`src/rtl/onehot_req_arbiter_if.sv`:
```
// Bundle between the request/acknowledge side and the one-hot arbiter.
// Carries the requests, the acknowledge, the one-hot grant lines and the status outputs.
interface onehot_req_arbiter_if;
    // Handshake: a grant is offered while valid=1 with exactly one y line high.
    // It is taken on a clk edge where valid=1 and ack=1. ack is ignored while valid=0.
    // A grant that waits too long for ack is withdrawn, and tmo pulses for one cycle.
    logic [7:0] req;
    logic       ack;
    logic       y7;
    logic       y6;
    logic       y5;
    logic       y4;
    logic       y3;
    logic       y2;
    logic       y1;
    logic       y0;
    logic       valid;
    logic [7:0] pending;
    logic       tmo;
    logic       fsm_state;

    modport master (
        output req, ack,
        input  y7, y6, y5, y4, y3, y2, y1, y0, valid, pending, tmo, fsm_state
    );

    modport slave (
        input  req, ack,
        output y7, y6, y5, y4, y3, y2, y1, y0, valid, pending, tmo, fsm_state
    );
endinterface

```
`src/rtl/onehot_req_arbiter.sv`:
```
// Captures rising edges on eight asynchronous request lines and serves them one at a time
// as a registered one-hot grant, using round-robin order and an acknowledge timeout.
module onehot_req_arbiter #(
    parameter int SYNC_STAGES = 2,   // 2..4
    parameter int TIMEOUT     = 255  // 1..255
) (
    input  logic clk,
    input  logic rst,
    onehot_req_arbiter_if.slave bus
);
    localparam logic [0:0] S_IDLE  = 1'b0;
    localparam logic [0:0] S_GRANT = 1'b1;
    localparam logic [7:0] CNT_LAST = 8'(TIMEOUT - 1);

    logic [SYNC_STAGES-1:0][7:0] sync_q;
    logic [7:0] sync_d;
    logic [7:0] rise;
    logic [7:0] pending;
    logic [7:0] clr;
    logic [7:0] y_q;
    logic       valid_q;
    logic       tmo_q;
    logic [0:0] state;
    logic [2:0] ptr;
    logic [7:0] cnt;
    logic [2:0] cand;
    logic [2:0] sel_idx;
    logic       sel_found;

    always_ff @(posedge clk) begin
        if (rst) begin
            sync_q <= '0;
            sync_d <= '0;
        end else begin
            sync_q[0] <= bus.req;
            for (int k = 1; k < SYNC_STAGES; k++) begin
                sync_q[k] <= sync_q[k-1];
            end
            sync_d <= sync_q[SYNC_STAGES-1];
        end
    end

    assign rise = sync_q[SYNC_STAGES-1] & ~sync_d;
    // A new rise on the bit being acknowledged re-arms it: the set term is applied last.
    assign clr  = (state == S_GRANT && bus.ack) ? (8'd1 << ptr) : 8'd0;

    always_ff @(posedge clk) begin
        if (rst) begin
            pending <= '0;
        end else begin
            pending <= (pending & ~clr) | rise;
        end
    end

    // Round-robin search starts just after the last granted index and wraps back to it.
    always_comb begin
        sel_found = 1'b0;
        sel_idx   = ptr;
        cand      = ptr;
        for (int k = 1; k <= 8; k++) begin
            cand = ptr + 3'(k);
            if (!sel_found && pending[cand]) begin
                sel_found = 1'b1;
                sel_idx   = cand;
            end
        end
    end

    always_ff @(posedge clk) begin
        if (rst) begin
            state   <= S_IDLE;
            ptr     <= 3'd7;
            cnt     <= '0;
            y_q     <= '0;
            valid_q <= 1'b0;
            tmo_q   <= 1'b0;
        end else begin
            tmo_q <= 1'b0;
            case (state)
                S_IDLE: begin
                    if (sel_found) begin
                        y_q     <= 8'd1 << sel_idx;
                        valid_q <= 1'b1;
                        ptr     <= sel_idx;
                        cnt     <= '0;
                        state   <= S_GRANT;
                    end
                end
                S_GRANT: begin
                    if (bus.ack) begin
                        y_q     <= '0;
                        valid_q <= 1'b0;
                        state   <= S_IDLE;
                    end else if (cnt == CNT_LAST) begin
                        // Withdrawn without clearing pending, so the source is retried later.
                        y_q     <= '0;
                        valid_q <= 1'b0;
                        tmo_q   <= 1'b1;
                        state   <= S_IDLE;
                    end else begin
                        cnt <= cnt + 8'd1;
                    end
                end
                default: state <= S_IDLE;
            endcase
        end
    end

    assign {bus.y7, bus.y6, bus.y5, bus.y4, bus.y3, bus.y2, bus.y1, bus.y0} = y_q;
    assign bus.valid     = valid_q;
    assign bus.pending   = pending;
    assign bus.tmo       = tmo_q;
    assign bus.fsm_state = state;
endmodule

```
`src/flat_wrapper.sv`:
```
// flat-port wrapper written by rule: the top's interface ports become plain ports
module onehot_req_arbiter_flat 
#(
    parameter int SYNC_STAGES = 2,          
    parameter int TIMEOUT     = 255           
)
  (clk, rst, bus_req, bus_ack, bus_y7, bus_y6, bus_y5, bus_y4, bus_y3, bus_y2, bus_y1, bus_y0, bus_valid, bus_pending, bus_tmo, bus_fsm_state);
  onehot_req_arbiter_if bus_i ();
  input  logic clk;
  input  logic rst;
  input wire logic [$bits(bus_i.req)-1:0] bus_req;
  input wire logic [$bits(bus_i.ack)-1:0] bus_ack;
  output wire logic [$bits(bus_i.y7)-1:0] bus_y7;
  output wire logic [$bits(bus_i.y6)-1:0] bus_y6;
  output wire logic [$bits(bus_i.y5)-1:0] bus_y5;
  output wire logic [$bits(bus_i.y4)-1:0] bus_y4;
  output wire logic [$bits(bus_i.y3)-1:0] bus_y3;
  output wire logic [$bits(bus_i.y2)-1:0] bus_y2;
  output wire logic [$bits(bus_i.y1)-1:0] bus_y1;
  output wire logic [$bits(bus_i.y0)-1:0] bus_y0;
  output wire logic [$bits(bus_i.valid)-1:0] bus_valid;
  output wire logic [$bits(bus_i.pending)-1:0] bus_pending;
  output wire logic [$bits(bus_i.tmo)-1:0] bus_tmo;
  output wire logic [$bits(bus_i.fsm_state)-1:0] bus_fsm_state;
  assign bus_i.req = bus_req;
  assign bus_i.ack = bus_ack;
  assign bus_y7 = bus_i.y7;
  assign bus_y6 = bus_i.y6;
  assign bus_y5 = bus_i.y5;
  assign bus_y4 = bus_i.y4;
  assign bus_y3 = bus_i.y3;
  assign bus_y2 = bus_i.y2;
  assign bus_y1 = bus_i.y1;
  assign bus_y0 = bus_i.y0;
  assign bus_valid = bus_i.valid;
  assign bus_pending = bus_i.pending;
  assign bus_tmo = bus_i.tmo;
  assign bus_fsm_state = bus_i.fsm_state;
  onehot_req_arbiter #(.SYNC_STAGES(SYNC_STAGES), .TIMEOUT(TIMEOUT)) u_core (.clk(clk), .rst(rst), .bus(bus_i));
endmodule
```
`config.mk`:
```
export PLATFORM = ihp-sg13g2
export DESIGN_NAME = onehot_req_arbiter_flat
export DESIGN_NICKNAME = d
export VERILOG_FILES = /design/src/rtl/onehot_req_arbiter_if.sv /design/src/rtl/onehot_req_arbiter.sv /design/src/flat_wrapper.sv
export SDC_FILE = /design/constraint.sdc
export NUM_CORES = 1
export LEC_CHECK = 0
export BUFFER_PORTS_ARGS = -buffer_cell sg13g2_buf_4
export CAP_MARGIN = 10
export CORE_AREA = 18 18 105 142
export CTS_CLUSTER_DIAMETER = 50
export DETAILED_ROUTE_END_ITERATION = 10
export DIE_AREA = 0 0 123 160
export PLACE_DENSITY_LB_ADDON = 0.25
export SYNTH_ARGS = -nofsm -noshare
export SYNTH_HDL_FRONTEND = slang
export SYNTH_SLANG_ARGS = --single-unit
```
`constraint.sdc`:
```
create_clock -name clk -period 1.7 [get_ports clk]
set_clock_uncertainty 0.05 [all_clocks]
set_input_delay 0.34 -clock clk [delete_from_list [all_inputs] [get_ports clk]]
set_output_delay 0.34 -clock clk [all_outputs]
set_load 0.02 [all_outputs]
```
# Yosys cells after proc, flatten, opt, wreduce, memory -nomap -nowiden
# Index checks and enable logic that the tools add are counted.
# word_totals
output_inout_bits	19
word_cells	108
ff_bits	54
inputBits	11
# classes
shifts	2
reduce_logical	19
n_lt_le_gt_ge	8
n_bitwise	6
eq_ne	5
n_addsub	8
muxes	50
# op_table
cell	n
$mux W8	7
$lt A3 B4 Y1 const B	8
$pmux W8 S2	2
$bmux W1 S3	8
$mux W3	8
$mux W1	23
$and A8 B8 Y8	2
$not A8 Y8	2
$shl A1 B3 Y8 const A	2
$add A3 B3 Y3 const B	4
$add A8 B1 Y8 const B	1
$eq A8 B8 Y1 const B	1
$logic_and A1 B1 Y1	8
$or A8 B8 Y8	1
$logic_not A1 Y1	7
$add A3 B2 Y3 const B	2
$ne A2 B2 Y1 const B	2
$pmux W1 S2	2
$reduce_and A2 Y1	2
$add A3 B1 Y3 const B	1
$ne A3 B3 Y1 const B	1
$reduce_and A3 Y1	1
$reduce_or A3 Y1	1
$ne A2 B1 Y1 const B	1
$not A1 Y1	1

# Depth between registers and ports, before layout
# Gate-level depths: netlist of run 1.
# depth
ltp_word	28
depth_mapped	12

# Worst setup path after synthesis of run 1
# No wires, ideal clock.
# synth_path
path_kind	reg2reg
startpoint	reg u_core.ptr[1]
endpoint	reg u_core.cnt[4]
stages_incl_launch_ff	12
arrival_time_ns	1.535
period_less_slack_ns	1.715
t_required_ns	1.520
setup_slack_ns	-0.015
cell_sequence	dfrbpq_1 > buf_16 > mux2_2 > mux2_2 > mux2_2 > nor4_2 > a21o_1 > buf_8 > and2_1 > buf_8 > nor2_1 > nor3_1
# synth_between
elab_chain_len	27
# synth_lines
element	line	source
start, declared	onehot_req_arbiter.sv:24	logic [2:0] ptr;
start signal, assigned	onehot_req_arbiter.sv:84	ptr <= sel_idx;
$add A3 B1 Y3	onehot_req_arbiter.sv:61	cand = ptr + 3'(k);
$bmux W1 S3	onehot_req_arbiter.sv:62	if (!sel_found && pending[cand]) begin
$mux W1 (not written as such)	onehot_req_arbiter.sv:62	
$mux W1	onehot_req_arbiter.sv:62	
$logic_not A1 Y1	onehot_req_arbiter.sv:62	
$logic_and A1 B1 Y1	onehot_req_arbiter.sv:62	
$mux W1	onehot_req_arbiter.sv:62	
$logic_not A1 Y1	onehot_req_arbiter.sv:62	
(+11 left out)	-	
$logic_not A1 Y1	onehot_req_arbiter.sv:62	
$logic_and A1 B1 Y1	onehot_req_arbiter.sv:62	
$mux W1	onehot_req_arbiter.sv:62	
$logic_not A1 Y1	onehot_req_arbiter.sv:62	
$logic_and A1 B1 Y1	onehot_req_arbiter.sv:62	
$mux W1 (*)	onehot_req_arbiter.sv:62	
$ne A2 B1 Y1 (no source line) (*)	-	
$reduce_and A3 Y1 (no source line) (*)	-	
end signal, assigned	onehot_req_arbiter.sv:101	cnt <= cnt + 8'd1;
end, declared	onehot_req_arbiter.sv:25	logic [7:0] cnt;
# Mark *: on every way between the ends. The rest lies on a longest branch, timed or not. The select of a mux whose other input is x is not followed.
# A chain may end at the register's enable or synchronous reset.

# Worst setup path in the final report of run 1
# layout_path
startpoint	reg u_core.ptr[1]
endpoint	reg u_core.y_q[3]
# layout_between
elab_chain_len	28
# layout_lines
element	line	source
$add A3 B1 Y3	onehot_req_arbiter.sv:61	
$bmux W1 S3	onehot_req_arbiter.sv:62	
$mux W1 (not written as such)	onehot_req_arbiter.sv:62	
$mux W1	onehot_req_arbiter.sv:62	
$logic_not A1 Y1	onehot_req_arbiter.sv:62	
$logic_and A1 B1 Y1	onehot_req_arbiter.sv:62	
$mux W1	onehot_req_arbiter.sv:62	
$logic_not A1 Y1	onehot_req_arbiter.sv:62	
(+12 left out)	-	
$logic_and A1 B1 Y1	onehot_req_arbiter.sv:62	
$mux W1	onehot_req_arbiter.sv:62	
$logic_not A1 Y1	onehot_req_arbiter.sv:62	
$logic_and A1 B1 Y1	onehot_req_arbiter.sv:62	
$mux W3	onehot_req_arbiter.sv:62	
$shl A1 B3 Y8	onehot_req_arbiter.sv:82	y_q <= 8'd1 << sel_idx;
$mux W8	onehot_req_arbiter.sv:81	if (sel_found) begin
$pmux W8 S2	onehot_req_arbiter.sv:79	case (state)
end signal, assigned	onehot_req_arbiter.sv:82	
end, declared	onehot_req_arbiter.sv:20	logic [7:0] y_q;
# Several ways; a longest one is shown, not always the timed one. The select of a mux whose other input is x is not followed.

==> results of run 1 <==
## per-stage QoR
stage               power (mW)  utilization  setup slack (ns)  area [sq um]
floorplan                3.615            -           0.03675          5915
global placement         4.210       0.6413         -0.001075          6702
detailed placement       4.257       0.6413           -0.1057          6702
CTS                      4.865       0.6655          -0.05808          6955
global route             5.269       0.6722           -0.2043          7025
finish                   4.954       0.6722          -0.07705          7025
## worst register-to-register path: cells and delay by family, from the launching register on
| family | cells | stage delay (ns) |
|---|---|---|
| simple gates | 5 | 0.77 |
| compound gates | 2 | 0.20 |
| flops | 1 | 0.23 |
| mux | 1 | 0.19 |
| buf+inv | 2 | 0.21 |
## cells by family after synthesis
family | synth area share
other | 0.001313
muxes | 0.08501
DFF | 0.4785
AOI/OAI and AO/OA | 0.1263
and+or+nand+nor | 0.2232
buffers and inverters | 0.05941
xor gates and xnor gates | 0.02626
## Yosys cell counts
cell type	number
nand2_1	21
mux2_2	5
or4_1	2
inv_1	9
o21ai_1	32
nor3_1	9
nand3_1	6
nand3b_1	2
tiehi	1
and2_1	7
and3_1	3
a21o_1	4
nand2b_1	22
buf_8	5
buf_2	4
nor4_2	1
buf_4	1
mux2_1	12
inv_2	1
xor2_1	4
buf_16	1
a21oi_1	21
buf_1	8
mux4_1	4
nand4_1	4
nor2_1	18
a22oi_1	10
nor4_1	2
or3_1	2
nor2b_1	30
a221oi_1	4
or2_1	5
dfrbpq_1	54
and4_1	2
xnor2_1	6
## layer usage
metal   vias up  global-route usage  part of all wire
Metal1     1432                   -                 -
Metal3       88             0.08883              0.34
Metal4        0           0.0009463             0.047
Metal2     1171              0.2212              0.61
Metal5        -                   0                 0
## what timing repair did
item | 4_1_cts | 5_1_grt
setup buffers | 8 | 3
pin swaps | 11 | 9
gates resized for setup | 13 | 15
endpoints found under the setup margin | 20 | 20
## power breakdown
part           total (mW)  switching (mW)  internal, mW
Clock               0.464           0.265         0.199
Sequential           2.01          0.0948          1.92
Combinational        2.48            1.20          1.28
## cell usage in the layout (no fill, tap or decap), types with 5 or more instances in the layout
cell / n
nand2b_1: 21
buf_4: 38
nor2_2: 8
dfrbpq_1: 51
buf_8: 6
nor3_1: 8
buf_2: 17
inv_1: 11
nor2b_1: 29
or2_1: 5
tiehi: 54
a21oi_1: 19
nand2_1: 20
mux2_2: 5
and2_1: 6
xnor2_1: 6
nand3_1: 6
mux2_1: 12
nor2_1: 10
buf_1: 63
a22oi_1: 10
o21ai_1: 32
## registers in the layout, indices dropped and copies added (netlist names)
| register | count |
|---|---|
| u_core.bus.pending | 8 |
| u_core.bus.valid | 1 |
| u_core.sync_q | 16 |
| u_core.bus.fsm_state | 1 |
| u_core.y_q | 8 |
| u_core.sync_d | 8 |
| u_core.cnt | 8 |
| u_core.ptr | 3 |
| u_core.bus.tmo | 1 |
## final cells by class
cell class              count  share of cell area
clock buffers               9             0.01860
inverters                  10            0.008006
repair buffers            115              0.1671
multi-input cells         238              0.3716
clock inverters             2            0.001550
tie cells                  54             0.05579
flip-flops and latches     54              0.3773
## final timing paths
| path | from | end | cells past startpoint |
|---|---|---|---|
| setup / recovery | u_core.ptr[1] | u_core.y_q[3] | 10 |
| hold / removal | bus_req[2] | u_core.sync_q[2] | 2 |
| setup reg to reg | u_core.ptr[1] | u_core.y_q[3] | 10 |
| hold reg to reg | u_core.sync_q[1] | u_core.sync_q[9] | 1 |
==> impl_metrics.xml, run 1 <==
<?xml version="1.0" encoding="UTF-8"?>
<metrics>
  <group name="critical_path">
    <metric name="crit_family" unit="">simple AND/OR/NAND/NOR gates</metric>
    <metric name="worst_ep_arrival_time" unit="ns">1.82</metric>
    <metric name="r2r_slack" unit="ns">-0.08</metric>
    <metric name="critPathMaxStageDelay" unit="ns">0.24</metric>
    <metric name="crit_chain" unit="">buf_2 &gt; mux2_2 &gt; nor3_1 &gt; or4_1 &gt; and4_2 &gt; nor2b_2 &gt; o21ai_1 &gt; buf_2 &gt; nand2b_1 &gt; o21ai_1</metric>
    <metric name="worst-path-max-fanout" unit="">7</metric>
    <metric name="worst_ep_required_time" unit="ns">1.75</metric>
    <metric name="worst-path-buf-inv" unit="">2</metric>
    <metric name="worstSetupStartpointType" unit="">register</metric>
    <metric name="cp_slowest_cell" unit="">and4_2</metric>
    <metric name="worst-setup-path-type" unit="">register to register</metric>
    <metric name="endpoint_kind" unit="">register</metric>
  </group>
  <group name="die">
    <metric name="die-area" unit="sq um">19680</metric>
    <metric name="die_height" unit="um">160</metric>
    <metric name="nWellTaps" unit="">0</metric>
    <metric name="ioPinCount" unit="">30</metric>
    <metric name="initial_core_util" unit="">0.5290</metric>
    <metric name="core_region_area" unit="sq um">10450</metric>
    <metric name="core.rowCount" unit="">32</metric>
    <metric name="die_width" unit="um">123</metric>
  </group>
  <group name="logic_synthesis">
    <metric name="netlist-cell-type-count" unit="">35</metric>
    <metric name="postSynthRegisterBits" unit="">54</metric>
    <metric name="synth.yosys.seq_area_share" unit="">0.4785</metric>
    <metric name="synth_area" unit="sq um">5528</metric>
    <metric name="synth_top_area_frac" unit="">0.4785</metric>
    <metric name="synth_largest_area_cell" unit="">dfrbpq_1</metric>
    <metric name="syn-mean-instance-area" unit="sq um">17.17</metric>
    <metric name="post_synth_main_area_contributors" unit="">dfrbpq_1 48%, o21ai_1 5.3%, nor2b_1 4.9%, mux2_1 3.9%, nand2b_1 3.6%</metric>
    <metric name="syn_warnings" unit="">1</metric>
    <metric name="synthCells" unit="">322</metric>
  </group>
  <group name="clock_tree">
    <metric name="clock-sinks" unit="">54</metric>
    <metric name="count_of_hold_fix_buffers_inserted_at_cts" unit="">0</metric>
    <metric name="cts_clk_pin_slew_worst_paths" unit="ns">0.05</metric>
    <metric name="clockBufferDepth" unit="">2</metric>
    <metric name="num_cts_buffers" unit="">9</metric>
    <metric name="clock_tree.root_cell" unit="">buf_4</metric>
    <metric name="ctsHtreeMaxLevel" unit="">3</metric>
    <metric name="clkLatencyLatePin" unit="ns">0.23</metric>
    <metric name="clock_tree_from_tritoncts" unit="">done</metric>
  </group>
  <group name="routing">
    <metric name="num_vias" unit="">2691</metric>
    <metric name="drt-initial-drc-count" unit="">101</metric>
    <metric name="wl_metal2" unit="mm">6.177</metric>
    <metric name="metal4RoutedLength" unit="um">475</metric>
    <metric name="ant_nets" unit="">0</metric>
    <metric name="postRouteWirelength" unit="mm">10.11</metric>
    <metric name="wl_metal3" unit="mm">3.457</metric>
    <metric name="route.detailed.vias_per_inst" unit="">5.583</metric>
    <metric name="wl_per_cell" unit="um">20.98</metric>
    <metric name="drcViolationCount" unit="">0</metric>
    <metric name="first_pass_iteration_count_of_the_detailed_router" unit="">4</metric>
  </group>
  <group name="job">
    <metric name="maxCapViolCount" unit="">0</metric>
  </group>
  <group name="global_routing">
    <metric name="global_route.overflow_total" unit="">0</metric>
    <metric name="grt_pass1_wl" unit="mm">16.67</metric>
    <metric name="vias_in_the_first_global_route" unit="">2642</metric>
    <metric name="grt.total_usage" unit="">0.07332</metric>
    <metric name="grt_max_degree" unit="">9</metric>
    <metric name="grt_antenna_before_repair" unit="">0</metric>
  </group>
  <group name="power_and_ir_drop">
    <metric name="p_leak" unit="nW">257.6</metric>
    <metric name="vdd_drop_max" unit="V">0.005363</metric>
    <metric name="p_per_area" unit="nW/um^2">705.2</metric>
  </group>
  <group name="timing">
    <metric name="timing.hold.ws" unit="ns">0.2026</metric>
    <metric name="finalWorstPathRequiredPeriod" unit="ns">1.777</metric>
    <metric name="drv_slew" unit="">0</metric>
    <metric name="timing.final.crit_share" unit="">1.045</metric>
    <metric name="setup_slack" unit="ns">-0.07705</metric>
    <metric name="worst-slew-pin-transition" unit="ns">0.2218</metric>
    <metric name="final_hold_viol_count" unit="">0</metric>
    <metric name="setup_viol" unit="">19</metric>
    <metric name="totalNegativeSetupSlack" unit="ns">-0.6320</metric>
    <metric name="fanout_violations" unit="">0</metric>
    <metric name="max-slew-margin-rel" unit="">0.9115</metric>
    <metric name="rsz0062_at_grt" unit="">yes</metric>
    <metric name="maximum_clock_rate" unit="GHz">0.5627</metric>
  </group>
  <group name="cells_and_area">
    <metric name="multi_input_comb_area" unit="sq um">2611</metric>
    <metric name="n_antenna_cell" unit="">0</metric>
    <metric name="final_cells" unit="">482</metric>
    <metric name="post_route_cells_drive_above_1_share" unit="">0.1805</metric>
    <metric name="synthToLayoutAreaGrowth" unit="%">27.08</metric>
    <metric name="fin_nets" unit="">493</metric>
    <metric name="register_area" unit="sq um">2651</metric>
    <metric name="layout.filler_cells" unit="">499</metric>
  </group>
  <group name="worst_hold_path">
    <metric name="holdCritPathClass" unit="">input pin to register</metric>
  </group>
  <group name="placement">
    <metric name="placement.io_buffers" unit="">29</metric>
    <metric name="dp_cells" unit="">460</metric>
    <metric name="detailed_placer_s_ending_hpwl" unit="mm">8.020</metric>
    <metric name="weighted_congestion_reported_at_the_end_of_routability_driven_placement" unit="">0.4685</metric>
  </group>
  <group name="run_status">
    <metric name="status" unit="">finished with violations</metric>
    <metric name="violated_checks" unit="">setup timing</metric>
  </group>
</metrics>
Note: power is estimated with default switching activity, not from simulation.
==> run 2: changes to the inputs <==
--- a/config.mk
+++ b/config.mk
@@ -7,10 +7,10 @@
 export LEC_CHECK = 0
 export BUFFER_PORTS_ARGS = -buffer_cell sg13g2_buf_4
 export CAP_MARGIN = 10
-export CORE_AREA = 18 18 105 142
+export CORE_AREA = 18 18 101 137
 export CTS_CLUSTER_DIAMETER = 50
 export DETAILED_ROUTE_END_ITERATION = 10
-export DIE_AREA = 0 0 123 160
+export DIE_AREA = 0 0 119 155
 export PLACE_DENSITY_LB_ADDON = 0.25
 export SYNTH_ARGS = -nofsm -noshare
 export SYNTH_HDL_FRONTEND = slang
==> constraint.sdc (replaced) <==
create_clock -name clk -period 2 [get_ports clk]
set_clock_uncertainty 0.05 [all_clocks]
set_input_delay 0.4 -clock clk [delete_from_list [all_inputs] [get_ports clk]]
set_output_delay 0.4 -clock clk [all_outputs]
set_load 0.02 [all_outputs]
==> run 2 against run 1 <==
The flow now finishes without violations. Combinational power down 33%. Final cell count down 11%. Utilization down 0.21 points. Highest routed layer unchanged. Flip-flop and latch count unchanged. Clock power down 17%.
==> impl_metrics.xml, run 2 (synthesis gave the netlist of run 1 again) <==
<?xml version="1.0" encoding="UTF-8"?>
<metrics>
  <group name="timing">
    <metric name="fanout_violations" unit="">0</metric>
    <metric name="finalWorstPathRequiredPeriod" unit="ns">1.889</metric>
    <metric name="worst-slew-pin-transition" unit="ns">0.2767</metric>
    <metric name="maximum_clock_rate" unit="GHz">0.5294</metric>
    <metric name="setup_viol" unit="">0</metric>
    <metric name="max-slew-margin-rel" unit="">0.8897</metric>
    <metric name="setup_slack" unit="ns">0.1112</metric>
    <metric name="final_hold_viol_count" unit="">0</metric>
    <metric name="timing.final.crit_share" unit="">0.9444</metric>
    <metric name="drv_slew" unit="">0</metric>
  </group>
  <group name="routing">
    <metric name="route.detailed.vias_per_inst" unit="">5.800</metric>
    <metric name="num_vias" unit="">2488</metric>
    <metric name="postRouteWirelength" unit="mm">9.064</metric>
    <metric name="wl_per_cell" unit="um">21.13</metric>
    <metric name="ant_nets" unit="">0</metric>
    <metric name="first_pass_iteration_count_of_the_detailed_router" unit="">4</metric>
    <metric name="drt-initial-drc-count" unit="">203</metric>
    <metric name="drcViolationCount" unit="">0</metric>
  </group>
  <group name="cells_and_area">
    <metric name="fin_nets" unit="">440</metric>
    <metric name="final_cells" unit="">429</metric>
    <metric name="layout_common_cells" unit="">54 x tiehi, 53 x dfrbpq_1, 40 x buf_4</metric>
    <metric name="synthToLayoutAreaGrowth" unit="%">17.26</metric>
    <metric name="largest_register" unit="">u_core.sync_q</metric>
    <metric name="largest_register_ffs" unit="">16</metric>
    <metric name="post-route-util" unit="">0.6701</metric>
    <metric name="n_antenna_cell" unit="">0</metric>
    <metric name="mostFrequentLayoutCell" unit="">tiehi</metric>
    <metric name="post_route_cells_drive_above_1_share" unit="">0.1329</metric>
  </group>
  <group name="global_routing">
    <metric name="grt.total_usage" unit="">0.07239</metric>
    <metric name="grt_pass1_wl" unit="mm">14.96</metric>
    <metric name="grt_busiest_layer" unit="">Metal2</metric>
    <metric name="grt_max_degree" unit="">9</metric>
    <metric name="grt_use_metal3" unit="">0.09178</metric>
    <metric name="grt_antenna_before_repair" unit="">0</metric>
    <metric name="vias_in_the_first_global_route" unit="">2477</metric>
    <metric name="metal2_usage" unit="">0.2107</metric>
    <metric name="global_route.overflow_total" unit="">0</metric>
    <metric name="grtUsagemetal4" unit="">0.002053</metric>
  </group>
  <group name="die">
    <metric name="die_width" unit="um">119</metric>
    <metric name="initial_core_util" unit="">0.5715</metric>
    <metric name="core_region_area" unit="sq um">9674</metric>
    <metric name="ioPinCount" unit="">30</metric>
    <metric name="nWellTaps" unit="">0</metric>
    <metric name="core.rowCount" unit="">31</metric>
    <metric name="die-area" unit="sq um">18450</metric>
    <metric name="die_height" unit="um">155</metric>
  </group>
  <group name="clock_tree">
    <metric name="ctsHtreeMaxLevel" unit="">3</metric>
    <metric name="clock_tree.root_cell" unit="">buf_4</metric>
    <metric name="clock-sinks" unit="">54</metric>
    <metric name="clkLatencyLatePin" unit="ns">0.23</metric>
    <metric name="count_of_hold_fix_buffers_inserted_at_cts" unit="">0</metric>
    <metric name="num_cts_buffers" unit="">9</metric>
    <metric name="clock_tree_from_tritoncts" unit="">done</metric>
    <metric name="cts_clk_pin_slew_worst_paths" unit="ns">0.05</metric>
    <metric name="clockBufferDepth" unit="">2</metric>
  </group>
  <group name="power_and_ir_drop">
    <metric name="finalPower" unit="mW">3.743</metric>
    <metric name="p_leak" unit="nW">229.4</metric>
    <metric name="vdd_drop_max" unit="V">0.005380</metric>
    <metric name="p_per_area" unit="nW/um^2">577.4</metric>
  </group>
  <group name="critical_path">
    <metric name="reg2reg_to" unit="">u_core.y_q[2]</metric>
    <metric name="worst-path-max-fanout" unit="">8</metric>
    <metric name="worst_ep_required_time" unit="ns">2.05</metric>
    <metric name="worstSetupStartpointType" unit="">register</metric>
    <metric name="worst-setup-path-type" unit="">register to register</metric>
    <metric name="reg2reg_depth" unit="">10</metric>
    <metric name="r2r_slack" unit="ns">0.11</metric>
    <metric name="worst_ep_arrival_time" unit="ns">1.94</metric>
    <metric name="endpoint_kind" unit="">register</metric>
    <metric name="worst_r2r_src" unit="">u_core.ptr[1]</metric>
  </group>
  <group name="worst_hold_path">
    <metric name="hp-start" unit="">u_core.sync_q[0]</metric>
    <metric name="worst_hold_path.endpoint" unit="">u_core.sync_q[8]</metric>
    <metric name="holdCritPathClass" unit="">register to register</metric>
    <metric name="worstHoldPathCells" unit="">1</metric>
  </group>
  <group name="placement">
    <metric name="dp_cells" unit="">416</metric>
    <metric name="detailed_placer_s_ending_hpwl" unit="mm">7.321</metric>
    <metric name="dp_worst_setup_slack" unit="ns">0.04708</metric>
    <metric name="weighted_congestion_reported_at_the_end_of_routability_driven_placement" unit="">0.4806</metric>
    <metric name="placement.io_buffers" unit="">29</metric>
  </group>
  <group name="run_status">
    <metric name="status" unit="">completed</metric>
  </group>
  <group name="job">
    <metric name="maxCapViolCount" unit="">0</metric>
  </group>
</metrics>
## run 2: layer usage
layer	up-vias	wire length [um]
Metal1	1325	-
Metal2	1102	5327
Metal3	61	3338
Metal4	0	398
Metal5	-	0
## run 2: area by class of cell
class                           instances  area, sq um
Clock buffer                            9        130.6
Clock inverter                          2        10.89
Inverter                               10        56.25
Sequential cell                        54         2647
Tie cell                               54        391.9
Fill cell                             505         3192
Multi-Input combinational cell        238         2562
Timing Repair Buffer                   62        684.0
## run 2: metrics by stage
stage | hold slack (ns) | setup TNS [ns] | cell area (sq um)
2_1_floorplan | 0.1964 | 0 | 5913
3_3_place_gp | 0.1981 | 0 | 6291
3_5_place_dp | 0.1997 | 0 | 6291
4_1_cts | 0.2128 | 0 | 6432
5_1_grt | 0.2230 | -0.03042 | 6483
6_report | 0.2116 | 0 | 6483
## run 2: worst max-delay path, stage by stage (launching register included)
cell and delay (ns):
dfrbpq_1 0.21, buf_4 0.14, mux2_2 0.21, mux2_2 0.17, mux2_2 0.16, buf_2 0.11, nor3_1 0.13, a221oi_1 0.18
xnor2_1 0.17, nand2_1 0.13, o21ai_1 0.11
## run 2: worst max path at each step
| stage | from | end | slack [ns] | cells past startpoint |
|---|---|---|---|---|
| 3_3_place_gp | u_core.ptr[1] | u_core.y_q[7] | 0.08 | 10 |
| 2_1_floorplan | u_core.ptr[1] | u_core.cnt[4] | 0.29 | 11 |
| 5_1_grt | u_core.ptr[0] | u_core.y_q[1] | -0.02 | 9 |
| 3_5_place_dp | u_core.ptr[0] | u_core.y_q[7] | 0.05 | 9 |
| 6_report | u_core.ptr[1] | u_core.y_q[2] | 0.11 | 10 |
| 4_1_cts | u_core.ptr[0] | u_core.y_q[7] | 0.03 | 9 |
## run 2: report_power, final
| group | switching (mW) | internal (mW) | total [mW] |
|---|---|---|---|
| Clock | 0.214 | 0.169 | 0.383 |
| Combinational | 0.896 | 0.761 | 1.66 |
| Sequential | 0.0765 | 1.63 | 1.70 |
| Total | 1.19 | 2.56 | 3.74 |
## run 2: timing repair
| action | 4_1_cts | 5_1_grt |
|---|---|---|
| setup buffers | 0 | 2 |
| hold endpoints to repair | 0 | 0 |
| resized for setup | 0 | 12 |
| setup endpoints to repair | 0 | 18 |
==> run 3: changes to the inputs <==
==> constraint.sdc (replaced) <==
create_clock -name clk -period 1.9 [get_ports clk]
set_clock_uncertainty 0.05 [all_clocks]
set_input_delay 0.38 -clock clk [delete_from_list [all_inputs] [get_ports clk]]
set_output_delay 0.38 -clock clk [all_outputs]
set_load 0.02 [all_outputs]
==> run 3 against run 2 <==
Worst setup slack worse by 0.020 ns. Die area unchanged. Utilization up 1.0 points. Final area up 1.5%. Clock-buffer cell count unchanged. Sequential power up 6%. Flip-flop and latch count unchanged. Critical path depth down 1. Final cell count up 2.1%. Critical endpoint is now u_core.ptr[1]. Largest cell class unchanged. Highest routed layer unchanged.
==> impl_metrics.xml, run 3 (synthesis gave the netlist of run 1 again) <==
<?xml version="1.0" encoding="UTF-8"?>
<metrics>
  <group name="global_routing">
    <metric name="grt_pass1_wl" unit="mm">15.56</metric>
    <metric name="grt.total_usage" unit="">0.07490</metric>
    <metric name="global_route.overflow_total" unit="">0</metric>
    <metric name="grt_antenna_before_repair" unit="">0</metric>
    <metric name="vias_in_the_first_global_route" unit="">2511</metric>
    <metric name="grt_max_degree" unit="">9</metric>
  </group>
  <group name="routing">
    <metric name="ant_nets" unit="">0</metric>
    <metric name="first_pass_iteration_count_of_the_detailed_router" unit="">4</metric>
    <metric name="route.detailed.vias_per_inst" unit="">5.744</metric>
    <metric name="num_vias" unit="">2516</metric>
    <metric name="drt-initial-drc-count" unit="">177</metric>
    <metric name="wl_per_cell" unit="um">21.85</metric>
    <metric name="postRouteWirelength" unit="mm">9.572</metric>
    <metric name="drcViolationCount" unit="">0</metric>
  </group>
  <group name="die">
    <metric name="initial_core_util" unit="">0.5715</metric>
    <metric name="die_height" unit="um">155</metric>
    <metric name="core_region_area" unit="sq um">9674</metric>
    <metric name="die_width" unit="um">119</metric>
    <metric name="die-area" unit="sq um">18450</metric>
    <metric name="core.rowCount" unit="">31</metric>
    <metric name="nWellTaps" unit="">0</metric>
    <metric name="ioPinCount" unit="">30</metric>
  </group>
  <group name="run_status">
    <metric name="status" unit="">completed</metric>
  </group>
  <group name="timing">
    <metric name="setup_viol" unit="">0</metric>
    <metric name="fanout_violations" unit="">0</metric>
    <metric name="finalWorstPathRequiredPeriod" unit="ns">1.809</metric>
    <metric name="final_hold_viol_count" unit="">0</metric>
    <metric name="worst-slew-pin-transition" unit="ns">0.2351</metric>
    <metric name="setup_slack" unit="ns">0.09140</metric>
    <metric name="maximum_clock_rate" unit="GHz">0.5529</metric>
    <metric name="drv_slew" unit="">0</metric>
    <metric name="timing.final.crit_share" unit="">0.9519</metric>
    <metric name="max-slew-margin-rel" unit="">0.9062</metric>
  </group>
  <group name="cells_and_area">
    <metric name="synthToLayoutAreaGrowth" unit="%">19.07</metric>
    <metric name="mostFrequentLayoutCell" unit="">tiehi</metric>
    <metric name="multi_input_comb_area" unit="sq um">2558</metric>
    <metric name="layout_common_cells" unit="">54 x tiehi, 52 x dfrbpq_1, 40 x buf_4</metric>
    <metric name="register_area" unit="sq um">2649</metric>
    <metric name="n_antenna_cell" unit="">0</metric>
    <metric name="largest_register_ffs" unit="">16</metric>
    <metric name="fin_nets" unit="">449</metric>
    <metric name="final_area" unit="sq um">6583</metric>
    <metric name="post_route_cells_drive_above_1_share" unit="">0.1416</metric>
    <metric name="post-route-util" unit="">0.6804</metric>
    <metric name="layout.filler_cells" unit="">483</metric>
    <metric name="largest_register" unit="">u_core.sync_q</metric>
  </group>
  <group name="power_and_ir_drop">
    <metric name="p_per_area" unit="nW/um^2">610.1</metric>
    <metric name="vdd_drop_max" unit="V">0.007368</metric>
    <metric name="finalPower" unit="mW">4.016</metric>
    <metric name="p_leak" unit="nW">227.1</metric>
  </group>
  <group name="clock_tree">
    <metric name="clock_tree.root_cell" unit="">buf_4</metric>
    <metric name="clkLatencyLatePin" unit="ns">0.23</metric>
    <metric name="cts_clk_pin_slew_worst_paths" unit="ns">0.05</metric>
    <metric name="clock-sinks" unit="">54</metric>
    <metric name="count_of_hold_fix_buffers_inserted_at_cts" unit="">0</metric>
    <metric name="ctsHtreeMaxLevel" unit="">3</metric>
    <metric name="num_cts_buffers" unit="">9</metric>
    <metric name="clockBufferDepth" unit="">2</metric>
    <metric name="clock_tree_from_tritoncts" unit="">done</metric>
  </group>
  <group name="critical_path">
    <metric name="endpoint_kind" unit="">register</metric>
    <metric name="worst-path-max-fanout" unit="">8</metric>
    <metric name="worst_ep_arrival_time" unit="ns">1.88</metric>
    <metric name="worstSetupStartpointType" unit="">register</metric>
    <metric name="worst_ep_required_time" unit="ns">1.97</metric>
    <metric name="worst-setup-path-type" unit="">register to register</metric>
  </group>
  <group name="placement">
    <metric name="dpl-instance-area" unit="sq um">6392</metric>
    <metric name="dp_worst_setup_slack" unit="ns">0.02246</metric>
    <metric name="placement.io_buffers" unit="">29</metric>
    <metric name="detailed_placer_s_ending_hpwl" unit="mm">7.602</metric>
    <metric name="weighted_congestion_reported_at_the_end_of_routability_driven_placement" unit="">0.4827</metric>
  </group>
  <group name="worst_hold_path">
    <metric name="holdCritPathClass" unit="">register to register</metric>
  </group>
  <group name="job">
    <metric name="maxCapViolCount" unit="">0</metric>
  </group>
</metrics>
run 3: cell types whose count changed in the layout (fill, tap and decap cells not counted), sizes merged:
cell / before / now
buf: 71 / 80
run 3: repair_timing:
action | 4_1_cts | 5_1_grt
resized for setup | 0 | 10
setup buffers | 0 | 3
hold endpoints to repair | 0 | 0
setup endpoints to repair | 2 | 20
pin swaps | 1 | 3
cloned | 0 | 0
run 3: layout make-up:
class	count	share of cell area
Timing Repair Buffer	71	0.1193
Tie cell	54	0.05954
Multi-Input combinational cell	238	0.3886
Clock buffer	9	0.01985
Sequential cell	54	0.4024
Inverter	10	0.008545
Clock inverter	2	0.001654
run 3: report_power, final:
group          internal (mW)  switching (mW)
Clock                  0.178           0.232
Sequential              1.71          0.0827
Combinational          0.863           0.947
run 3: metrics by stage:
stage / TNS, ns / hold WS, ns / std cells
after floorplan: 0 / 0.1964 / 375
after global placement: 0 / 0.1975 / 424
after detailed placement: 0 / 0.2016 / 424
after CTS: 0 / 0.2160 / 435
after global routing: -0.0002971 / 0.2180 / 438
final: 0 / 0.2128 / 438
run 3: worst paths after layout:
check	startpoint	depth (start not counted)	to	slack, ns
worst max register to register	u_core.ptr[1]	9	u_core.ptr[1]	0.09
worst min-delay path	u_core.sync_q[2]	1	u_core.sync_q[10]	0.21
worst max-delay path	u_core.ptr[1]	9	u_core.ptr[1]	0.09
worst min register to register	u_core.sync_q[2]	1	u_core.sync_q[10]	0.21
run 3: routing by layer:
| metal | track usage | wire (um) | share of wire |
|---|---|---|---|
| Metal2 | 0.2191 | 5519 | 0.58 |
| Metal5 | 0 | 0 | 0 |
| Metal4 | 0.003336 | 679 | 0.071 |
| Metal3 | 0.09315 | 3373 | 0.35 |
run 3: worst max-delay path, cell delays in order (launching register included):
cell	delay, ns
dfrbpq_2	0.22
buf_4	0.14
mux2_2	0.19
mux4_1	0.27
buf_1	0.12
and3_1	0.09
a221oi_1	0.15
a22oi_1	0.19
mux2_1	0.18
or2_1	0.11
